===== config.mk =====
export PLATFORM = asap7
export DESIGN_NAME = inst_fetch_queue
export DESIGN_NICKNAME = d
export VERILOG_FILES = /design/src/rtl/inst_fetch_queue.sv
export SDC_FILE = /design/constraint.sdc
export NUM_CORES = 1
export LEC_CHECK = 0
export BUFFER_PORTS_ARGS = -buffer_cell BUFx2_ASAP7_75t_R
export CAP_MARGIN = 25
export CELL_PAD_IN_SITES_DETAIL_PLACEMENT = 0
export CELL_PAD_IN_SITES_GLOBAL_PLACEMENT = 1
export CORE_AREA = 1 1 27.1 27.3
export CORNER = WC
export DETAILED_ROUTE_END_ITERATION = 8
export DIE_AREA = 0 0 28.1 28.3
export HOLD_SLACK_MARGIN = 3.0
export PLACE_DENSITY_LB_ADDON = 0.1
export SYNTH_ARGS = -nofsm -noshare
export SYNTH_HDL_FRONTEND = slang
export SYNTH_SLANG_ARGS = --single-unit

===== constraint.sdc =====
# times in ps, capacitances in fF
create_clock -name clk -period 910 [get_ports clk]
set_clock_uncertainty 20 [all_clocks]
set_input_delay 45.5 -clock clk [delete_from_list [all_inputs] [get_ports clk]]
set_output_delay 45.5 -clock clk [all_outputs]
set_load 0.5 [all_outputs]

===== src/rtl/inst_fetch_queue.sv =====
// ============================================================================
// Module   : inst_fetch_queue
// Brief    : Circular-buffer instruction queue between fetch and decode.
//            Flush discards all entries; head outputs read zero when empty.
// Revision : 1.0 - initial release
// ============================================================================
`default_nettype none

module inst_fetch_queue #(
    parameter int DEPTH = 8
) (
    input  logic                         clk,
    input  logic                         rst,
    input  logic                         flush,
    input  logic                         push_valid,
    output logic                         push_ready,
    input  logic [31:0]                  push_pc,
    input  logic [31:0]                  push_inst,
    input  logic                         push_addr_err,
    output logic                         out_valid,
    input  logic                         out_ready,
    output logic [31:0]                  out_pc,
    output logic [31:0]                  out_inst,
    output logic                         out_addr_err,
    output logic [$clog2(DEPTH):0]       count
);

    localparam int c_PTR_W = $clog2(DEPTH);
    localparam int c_CNT_W = c_PTR_W + 1;

    logic [c_PTR_W-1:0] r_head_q;
    logic [c_PTR_W-1:0] w_head_d;
    logic [c_PTR_W-1:0] r_tail_q;
    logic [c_PTR_W-1:0] w_tail_d;
    logic [c_CNT_W-1:0] r_count_q;
    logic [c_CNT_W-1:0] w_count_d;

    logic [31:0] r_mem_pc   [DEPTH];
    logic [31:0] r_mem_inst [DEPTH];
    logic        r_mem_err  [DEPTH];

    logic w_full;
    logic w_empty;
    logic w_push;
    logic w_pop;

    // Status derives from the count register only, so push_ready never
    // depends combinationally on out_ready.
    assign w_full  = (r_count_q == c_CNT_W'(DEPTH));
    assign w_empty = (r_count_q == '0);
    assign w_push  = push_valid && !w_full;
    assign w_pop   = !w_empty && out_ready;

    assign push_ready   = !w_full;
    assign out_valid    = !w_empty;
    assign count        = r_count_q;
    assign out_pc       = w_empty ? 32'd0 : r_mem_pc[r_head_q];
    assign out_inst     = w_empty ? 32'd0 : r_mem_inst[r_head_q];
    assign out_addr_err = w_empty ? 1'b0  : r_mem_err[r_head_q];

    always_comb begin
        w_head_d  = r_head_q;
        w_tail_d  = r_tail_q;
        w_count_d = r_count_q;
        if (flush) begin
            w_head_d  = '0;
            w_tail_d  = '0;
            w_count_d = '0;
        end else begin
            if (w_push) begin
                w_tail_d = r_tail_q + c_PTR_W'(1);
            end
            if (w_pop) begin
                w_head_d = r_head_q + c_PTR_W'(1);
            end
            if (w_push && !w_pop) begin
                w_count_d = r_count_q + c_CNT_W'(1);
            end else if (w_pop && !w_push) begin
                w_count_d = r_count_q - c_CNT_W'(1);
            end
        end
    end

    always_ff @(posedge clk) begin
        if (rst) begin
            r_head_q  <= '0;
            r_tail_q  <= '0;
            r_count_q <= '0;
        end else begin
            r_head_q  <= w_head_d;
            r_tail_q  <= w_tail_d;
            r_count_q <= w_count_d;
        end
    end

    // Storage carries no reset; empty-state masking hides stale contents.
    always_ff @(posedge clk) begin
        if (!rst && !flush && w_push) begin
            r_mem_pc[r_tail_q]   <= push_pc;
            r_mem_inst[r_tail_q] <= push_inst;
            r_mem_err[r_tail_q]  <= push_addr_err;
        end
    end

endmodule

`default_nettype wire


* After elaboration in Yosys (flattened, before gate mapping) *
Memories as Yosys holds them, arrays and structs flattened. A register that Yosys moved wholly into a read port is not among the register bits.
Index checks and enable logic that the tools add are counted.
Widths: inputs -> output; s select.

cells by class
  equality and inequality tests = 1
  reduce and logical (&&, ||, !) cells = 15
  mux-type cells = 13
  $add $sub $neg = 4

operators by type and width
  operator             number
  $mux 32              2
  $mux 3               6
  $mux 4               2
  $add 3x1->3 const B  2
  $logic_and 1x1->1    6
  $logic_not 1->1      6
  $add 4x1->4 const B  1
  $eq 4x4->1 const B   1
  $logic_not 4->1      1
  $sub 4x1->4 const B  1
  $mux 1               3
  $reduce_bool 2->1    1
  $reduce_or 2->1      1

word-level totals
  memories kept = 3
  input port bits = 70
  bits in registers = 10
  output and inout bits = 71
  word-level logic and storage cells = 39
  RAM bits = 520

memory list
  name        words  width  rd ports  clocked after Yosys merged registers in  write ports  line  text
  r_mem_inst  8      32     1         1                                        1            39    logic [31:0] r_mem_inst [DEPTH];
  r_mem_pc    8      32     1         1                                        1            38    logic [31:0] r_mem_pc [DEPTH];
  r_mem_err   8      1      1         1                                        1            40    logic r_mem_err [DEPTH];

* Longest topological paths before layout *
Gate-level depths: netlist (run 1).

  word-level depth = 7
  mapped depth = 9
  depth with buffers taken out = 8

* Least setup slack after synthesis (run 1) *
OpenSTA, ideal clock, no wires.

  path type = flip-flop to flip-flop
  start = register r_count_q[2] (netlist: count[2])
  end = register r_count_q[2] (netlist: count[2])
  library setup time = 28.1 ps
  buffers on the path = 0
  path slack = 415.5 ps
  data required time = 861.9 ps
  arrival time = 446.4 ps
  clock period less this slack = 494.5 ps
  stages on the path, launching flop included = 9
  cells stage by stage = DFFHQNx1 -> AND3x1 -> AO21x1 -> NAND2x1 -> FAx1 -> OA211x2 -> AO32x1 -> XNOR2x2 -> AND2x2

on the way
  cells in the longest elaborated chain, start to end = 6
  elaborated cells on any way between the ends = 15
  classes of those cells = 2 x add/sub; 1 x eq/ne; 2 x mux; 10 x reduce/logical

ends and longest elaborated chain
  what                                                 line  text
  start: declaration                                   35    logic [c_CNT_W-1:0] r_count_q;
  start signal: assignment                             92    r_count_q <= w_count_d;
  branches (longest 6 deep; another with $sub 4x1->4)  --

Several ways; the timed one is not identified. The select of a mux whose other input is x is not followed.
A chain may end at the register's enable or synchronous reset.

==> summary.md, run 1 <==
| Metric | Value |
|---|---|
| Clk sinks | `533` |
| Hold_ws | `6.743 ps` |
| Root Driver | `BUFx8` |
| Unique masters post-synth | `28` |
| Post-Syn Nets | `2905` |
| # Post-CTS Setup Buffers | `0` |
| DR pass1 iterations | `4` |
| Starting density of the core | `52.40%` |
| RSZ-0062 raised after global routing | `no` |
| Sum of negative setup slack | `0 ps` |
| HP Class | `primary input to flip-flop` |
| Drt initial violations | `522` |
| Setup crit start kind | `flip-flop` |
| M3 GRT Util | `22.11%` |
| Slowest CP cell | `DFFHQNx3` |
| Post-Syn Area per Cell | `0.1260 µm²` |
| Crit-path max cell delay | `155 ps` |
| Largest net degree at the start of global routing | `113` |
| Number of DRC violations after detailed routing | `0` |
| # H-tree levels | `1` |
| Busiest grt layer | `M2` |
| Clock latency on the worst-skew pair | `150 ps` |
| Std cell rows | `97` |
| Routability cong. | `0.5408` |
| Worst slew margin | `3.721%` |
| CP Buf/Inv Count | `3` |
| Maximum clock path buffer count | `3` |
| GRT Total Usage | `10.98%` |
| Mapped Area | `357.2 µm²` |
| Layout fillers | `3667` |
| Hold-fix buffers, CTS | `303` |
| Synth area leaders | `DFFHQNx1 (44%), NAND2x1 (11%), OA211x2 (8.6%), NOR2x1 (8.1%), AO21x1 (8.0%)` |
| First-pass GRT wire length | `11640 µm` |
| Pins Over Slew Limit | `0` |
| Post-synthesis register bit count | `533` |
| CP endpoint kind | `output pin` |
| Grt M2 use | `27.86%` |
| Most frequent cells in the layout | `DFFHQNx1 (530), BUFx2 (462), NAND2x1 (461)` |
| Fmax | `1242 MHz` |
| Status | `completed` |
| Leakage | `4993 nW` |
| Detailed Route WL | `7403 µm` |
| Power per cell area | `3277 mW/mm²` |
| Seq/Total Area, Yosys | `43.51%` |
| Remaining antenna violation count | `0` |
| Share of layout cells above drive strength 1 | `32.50%` |
| Gr ovfl total | `0` |
| CTS tree | `built` |
| Die area | `795.2 µm²` |
| Final Hold Viols | `0` |
| Dpl ws | `285.6 ps` |
| Core Footprint | `681.7 µm²` |
| CP required | `845 ps` |
| CTS clk-pin slew, worst paths | `25 ps` |
| Detailed placement HPWL | `4067 µm` |
| Vias in the first global route | `22690` |
| Cell type with the largest total area after synthesis | `DFFHQNx1` |
| Vias per std cell | `7.280` |
| Max-Cap Viols | `0` |
| Die Span Y | `28.30 µm` |
| Critical path, cell by cell | `INVx4 > BUFx3 > OA211x2 > OR3x1 > AND3x1 > BUFx2` |
| Max VDD drop | `1.592 mV` |
| Least-Margin Pin Slew | `308.1 ps` |
| M4 usage | `2.000%` |
| Diodes inserted | `0` |
| Most common cell after layout, fill and taps aside | `DFFHQNx1` |
| Critical path type | `flip-flop to output pin` |
| Count of final setup violators | `0` |
| Wire per inst | `2.181 µm` |
| Die width | `28.10 µm` |
| Critical path fanouts, max | `84` |
| Worst setup margin | `104.9 ps` |
| CP delay by family, top | `buffers and inverters` |
| Worst path arrival time | `740 ps` |
| Clock period minus worst slack | `805.1 ps` |
| Synthesis Warnings | `1` |
| Layout area overhead | `10.48%` |
| Cells after Synth | `2834` |
| Synth top area share | `43.51%` |
| IO Port Bufs | `140` |
| CTS Buf Count | `30` |
| Final nets | `3202` |
| Post-CTS sizing | `0` |
| Via Count | `24710` |
| Top-Level Pins | `141` |
| Final worst-path cycle share | `88.47%` |
## cells in the mapped netlist (all sizes together)
master / count
AND2: 7
AND3: 68
AND4: 4
AND5: 1
AO21: 328
AO32: 1
BUF: 223
DFFHQN: 533
FA: 1
INV: 273
NAND2: 461
NAND3: 2
NOR2: 329
OA21: 197
OA211: 264
OAI21: 1
OR2: 1
OR3: 131
OR4: 2
OR5: 1
XNOR2: 4
XOR2: 2
## metal layers
layer | share of wire (%) | routed length [µm]
M5 | 1.8 | 131
M4 | 7.9 | 583
M6 | 0 | 0
M3 | 47 | 3486
M2 | 43 | 3201
M7 | 0 | 0
## worst min-delay path: cells and delay by family
| family | cells | cell delay [ps] |
|---|---|---|
| compound gates | 1 | 35 |
| buf+inv | 4 | 113 |
## per-stage QoR
stage	instances	area, µm²	util [%]	total power, mW
2_1_floorplan	2834	357.2	-	0.8217
3_3_place_gp	3035	358.8	52.63	0.8595
3_5_place_dp	3035	358.8	52.63	0.8607
4_1_cts	3390	394.4	57.85	1.298
5_1_grt	3394	394.7	57.90	1.328
6_report	3394	394.7	57.90	1.293
## sequential cells by signal (all words and copies together), names as in the netlist, named ones only
signal	count
count	4
r_head_q	3
r_mem_err	8
r_mem_inst	256
r_mem_pc	256
r_tail_q	3
## power by group
| part | total, mW | internal [mW] | switching, mW |
|---|---|---|---|
| sequential | 0.653 | 0.618 | 0.0331 |
| combinational | 0.209 | 0.126 | 0.0801 |
| clock | 0.431 | 0.243 | 0.188 |
| total | 1.29 | 0.987 | 0.301 |
## worst paths after layout
path / from / endpoint / slack [ps] / cells past startpoint
worst max-delay path: flip-flop / out_inst[27] / 105 / 6
worst min-delay path: push_inst[14] / r_mem_inst[6][14] / 7 / 5
worst max register to register: count[2] / r_mem_pc[3][20] / 252 / 7
worst min register to register: r_mem_inst[7][2] / r_mem_inst[7][2] / 77 / 2
## area by class of cell
cell class / instances / area (µm²) / area share, %
inverter: 273 / 12.04 / 3.051
tap: 243 / 7.086 / 1.795
sequential: 533 / 155.5 / 39.40
clock inverter: 2 / 0.1750 / 0.04433
timing repair buffer: 488 / 36.92 / 9.354
multi-input combinational: 1805 / 169.6 / 42.97
clock buffer: 50 / 13.36 / 3.384
## kinds of logic (layout without fill, tap and decap cells)
kind of cell               count (synthesis)  in the layout  share of synthesized area (%)
AOI/OAI and AO/OA                        791            791                          22.35
xor gates and xnor gates                   6              6                         0.2694
adders and majority gates                  1              1                        0.05714
buffers and inverters                    496            813                          9.020
DFF                                      533            533                          43.51
and+or+nand+nor                         1007           1007                          24.80
No activity file was read; power rests on OpenSTA's default activity.
==> inputs of run 2 (changes only) <==
--- a/config.mk
+++ b/config.mk
@@ -14,6 +14,7 @@
 export DETAILED_ROUTE_END_ITERATION = 8
 export DIE_AREA = 0 0 28.1 28.3
 export HOLD_SLACK_MARGIN = 3.0
+export MAX_ROUTING_LAYER = M5
 export PLACE_DENSITY_LB_ADDON = 0.1
 export SYNTH_ARGS = -nofsm -noshare
 export SYNTH_HDL_FRONTEND = slang
==> summary.md, run 2 (synthesis results as in run 1) <==
| Metric | Value |
|---|---|
| Status | `completed` |
| CP endpoint kind | `output pin` |
| CTS tree | `built` |
| CP delay by family, top | `buffers and inverters` |
| Grt M2 use | `28.43%` |
| Sum of negative setup slack | `0 ps` |
| IO Port Bufs | `140` |
| Std cell rows | `97` |
| Critical path fanouts, max | `86` |
| Die width | `28.10 µm` |
| First-pass GRT wire length | `11610 µm` |
| CP Buf/Inv Count | `3` |
| Fmax | `1161 MHz` |
| Post-CTS sizing | `0` |
| # Post-CTS Setup Buffers | `0` |
| Remaining antenna violation count | `0` |
| Starting density of the core | `52.40%` |
| CTS Buf Count | `31` |
| Clock period minus worst slack | `861.0 ps` |
| Routability cong. | `0.5896` |
| Critical path type | `flip-flop to output pin` |
| Vias per std cell | `7.248` |
| Critical path, cell by cell | `INVx4 > BUFx2 > OA211x2 > OR3x1 > AND3x1 > BUFx2` |
| GRT Total Usage | `14.31%` |
| RSZ-0062 raised after global routing | `no` |
| Drt initial violations | `542` |
| Hold-fix buffers, CTS | `309` |
| Final nets | `3207` |
| Count of final setup violators | `0` |
| Top-Level Pins | `141` |
| M4 usage | `1.716%` |
| Crit-path max cell delay | `186 ps` |
| Layout fillers | `3607` |
| Slowest CP cell | `DFFHQNx3` |
| Top flop regs | `r_mem_inst (256), r_mem_pc (256), r_mem_err (8)` |
| Die area | `795.2 µm²` |
| Largest net degree at the start of global routing | `88` |
| Hold_ws | `9.436 ps` |
| Dpl ws | `225.5 ps` |
| Setup crit start kind | `flip-flop` |
| CP required | `845 ps` |
| Share of layout cells above drive strength 1 | `32.67%` |
| Power per cell area | `3229 mW/mm²` |
| Maximum clock path buffer count | `3` |
| Core Footprint | `681.7 µm²` |
| Gr ovfl total | `0` |
| Pins Over Slew Limit | `0` |
| Via Count | `24660` |
| Layout area overhead | `10.39%` |
| Die Span Y | `28.30 µm` |
| HP Class | `primary input to flip-flop` |
| Final worst-path cycle share | `94.62%` |
| Max-Cap Viols | `0` |
| Worst path arrival time | `796 ps` |
| Diodes inserted | `0` |
| Leakage | `4974 nW` |
| Most common cell after layout, fill and taps aside | `DFFHQNx1` |
| Worst setup margin | `48.99 ps` |
| CTS clk-pin slew, worst paths | `26 ps` |
| Clock latency on the worst-skew pair | `149 ps` |
| M3 GRT Util | `21.92%` |
| Most frequent cells in the layout | `DFFHQNx1 (530), BUFx2 (468), NAND2x1 (461)` |
| Worst slew margin | `8.305%` |
| # H-tree levels | `1` |
| Number of DRC violations after detailed routing | `0` |
| DR pass1 iterations | `4` |
| Detailed placement HPWL | `4178 µm` |
| Max VDD drop | `2.091 mV` |
| Final Hold Viols | `0` |
| Root Driver | `BUFx8` |
| Detailed Route WL | `7435 µm` |
| Busiest grt layer | `M2` |
| Most used cell, CP | `BUFx2` |
| Clk sinks | `533` |
| Least-Margin Pin Slew | `293.4 ps` |
| Vias in the first global route | `22520` |
| Wire per inst | `2.185 µm` |
[run 2: cell count changes in the layout (fill, tap and decap cells not counted), sizes merged]
cell,delta
INV,+6
BUF,+1
CKINVDC,+1
[run 2: worst paths after layout]
check                        from               end  slack [ps]  cells after the start
setup / recovery        flip-flop         out_pc[1]          49                      6
hold / removal        push_pc[16]   r_mem_pc[1][16]           9                      5
setup reg to reg         count[1]  r_mem_inst[1][1]         243                      7
hold reg to reg   r_mem_pc[7][13]   r_mem_pc[7][13]          77                      2
[run 2: routing by layer]
layer	wire length, µm	part of all wire, %
M6	0	0
M7	0	0
M2	3292	44
M4	540	7.3
M5	132	1.8
M3	3469	47
[run 2: worst register-to-register path, stage by stage (launching register included)]
cell and delay [ps]:
DFFHQNx1 108, NAND3x1 46, OA211x2 66, AND4x2 164, BUFx5 130, NOR2x1 50
AO21x1 37, BUFx2 29
[run 2: stage by stage]
step | area [µm²] | std cells | util, % | power [mW]
finish | 394.3 | 3402 | 57.85 | 1.273
global route | 394.3 | 3402 | 57.85 | 1.309
global placement | 358.8 | 3036 | 52.63 | 0.8596
detailed placement | 358.8 | 3036 | 52.63 | 0.8608
CTS | 394.3 | 3401 | 57.84 | 1.279
floorplan | 357.2 | 2834 | - | 0.8217
[run 2: power by group]
part	total, mW	leakage, nW	internal (mW)	switching, mW
clock	0.410	268	0.219	0.191
combinational	0.211	2950	0.127	0.0809
sequential	0.653	1760	0.618	0.0330
total	1.27	4970	0.964	0.305
[run 2: layout make-up]
type | count | area [µm²] | area share [%]
Inverter | 273 | 12.04 | 3.054
Sequential cell | 533 | 155.5 | 39.44
Multi-Input combinational cell | 1805 | 169.6 | 43.00
Timing Repair Buffer | 492 | 37.16 | 9.424
Clock inverter | 9 | 0.9914 | 0.2514
Tap cell | 243 | 7.086 | 1.797
Clock buffer | 47 | 11.97 | 3.035
==> inputs of run 3 (changes only) <==
==> constraint.sdc (replaced) <==
# times in ps, capacitances in fF
create_clock -name clk -period 1020 [get_ports clk]
set_clock_uncertainty 20 [all_clocks]
set_input_delay 51 -clock clk [delete_from_list [all_inputs] [get_ports clk]]
set_output_delay 51 -clock clk [all_outputs]
set_load 0.5 [all_outputs]
==> summary.md, run 3 (synthesis results as in run 1) <==
| Metric | Value |
|---|---|
| Clk sinks | `533` |
| RSZ-0062 raised after global routing | `no` |
| CTS Buf Count | `31` |
| Hold-fix buffers, CTS | `274` |
| Count of final setup violators | `0` |
| Reg2reg end | `r_mem_inst[2][5]` |
| Power per cell area | `2920 mW/mm²` |
| Flop2flop setup slack | `369 ps` |
| Max-Cap Viols | `0` |
| CP endpoint kind | `output pin` |
| Top-Level Pins | `141` |
| Status | `completed` |
| Core Footprint | `681.7 µm²` |
| Finished Layout Cells | `3364` |
| Pins Over Slew Limit | `0` |
| Vias in the first global route | `22140` |
| DR pass1 iterations | `4` |
| Placed Cells | `3033` |
| Post-CTS sizing | `0` |
| Gr ovfl total | `0` |
| Layout area overhead | `9.624%` |
| CP required | `949 ps` |
| Min-Delay Startpoint | `push_inst[4]` |
| Top flop regs | `r_mem_inst (256), r_mem_pc (256), r_mem_err (8)` |
| Max VDD drop | `1.370 mV` |
| Final Hold Viols | `0` |
| Hold Path Depth | `5` |
| Least-Margin Pin Slew | `280.0 ps` |
| HP Class | `primary input to flip-flop` |
| Leakage | `4924 nW` |
| Std cell rows | `97` |
| Share of layout cells above drive strength 1 | `31.85%` |
| Clock latency on the worst-skew pair | `148 ps` |
| Setup crit start kind | `flip-flop` |
| # Post-CTS Setup Buffers | `0` |
| Worst slew margin | `12.49%` |
| Sink of the worst hold path | `r_mem_inst[5][4]` |
| Diodes inserted | `0` |
| CTS clk-pin slew, worst paths | `27 ps` |
| Worst r2r path cells | `7` |
| Vias per std cell | `7.264` |
| Largest net degree at the start of global routing | `81` |
| Root Driver | `BUFx8` |
| Number of DRC violations after detailed routing | `0` |
| Final worst-path cycle share | `87.73%` |
| # H-tree levels | `1` |
| First-pass GRT wire length | `11430 µm` |
| Remaining antenna violation count | `0` |
| Most common cell after layout, fill and taps aside | `DFFHQNx1` |
| Worst path arrival time | `824 ps` |
| Maximum clock path buffer count | `3` |
| Critical path type | `flip-flop to output pin` |
| IO Port Bufs | `140` |
| Die width | `28.10 µm` |
| GRT Total Usage | `13.98%` |
| Fin util | `57.45%` |
| Fmax | `1117 MHz` |
| Wire per inst | `2.163 µm` |
| Routability cong. | `0.5738` |
| Die area | `795.2 µm²` |
| Critical path fanouts, max | `75` |
| Clock period minus worst slack | `894.9 ps` |
| Layout fillers | `3651` |
| CTS tree | `built` |
| Worst r2r src | `count[2]` |
| Detailed placement HPWL | `4056 µm` |
| Die Span Y | `28.30 µm` |
| Detailed Route WL | `7278 µm` |
| Starting density of the core | `52.40%` |
| Via Count | `24440` |
| Drt initial violations | `680` |
| Sum of negative setup slack | `0 ps` |
| Most frequent cells in the layout | `DFFHQNx1 (530), NAND2x1 (461), BUFx2 (429)` |
| Final nets | `3168` |
-- run 3: layout make-up --
cell class | count | area, µm² | share of cell area (%)
Timing Repair Buffer | 453 | 34.00 | 8.682
Inverter | 273 | 12.04 | 3.075
Tap cell | 243 | 7.086 | 1.809
Sequential cell | 533 | 155.5 | 39.71
Clock buffer | 49 | 12.55 | 3.206
Clock inverter | 8 | 0.8311 | 0.2122
Multi-Input combinational cell | 1805 | 169.6 | 43.30
-- run 3: stage by stage --
step	power, mW	worst slack, ps	hold slack (ps)	instance area [µm²]
6_report	1.144	125.1	10.11	391.6
5_1_grt	1.175	89.50	4.528	391.6
4_1_cts	1.149	119.0	3.271	391.6
3_5_place_dp	0.7674	283.8	76.89	358.2
3_3_place_gp	0.7665	287.9	77.35	358.2
2_1_floorplan	0.7336	525.5	43.72	357.2
-- run 3: power by group --
part	switching (mW)	internal, mW	leakage (nW)
Sequential	0.0294	0.551	1760
Combinational	0.0710	0.113	2890
Clock	0.170	0.204	277
-- run 3: worst max-delay path, stage by stage (launching register included) --
cell	delay, ps
DFFHQNx3	192
INVx4	149
BUFx5	118
OA211x2	82
OR3x1	47
AND3x1	35
BUFx2	34
-- run 3: metal layers --
metal | share of wire, % | global-route usage (%) | routed length [µm] | up-vias
M1 | - | - | - | 9828
M2 | 44 | 27.90 | 3238 | 13490
M3 | 47 | 21.31 | 3397 | 990
M4 | 7.1 | 1.659 | 516 | 125
M5 | 1.7 | 1.400 | 126 | 0
M6 | 0 | - | 0 | 0
M7 | 0 | - | 0 | -
-- run 3: how the worst max path moves through the flow --
stage	to	slack [ps]	cells after the start
global placement	out_inst[29]	288	6
detailed placement	out_inst[29]	284	6
global route	out_inst[29]	90	6
floorplan	count[2]	525	8
CTS	out_inst[29]	119	6
finish	out_inst[29]	125	6
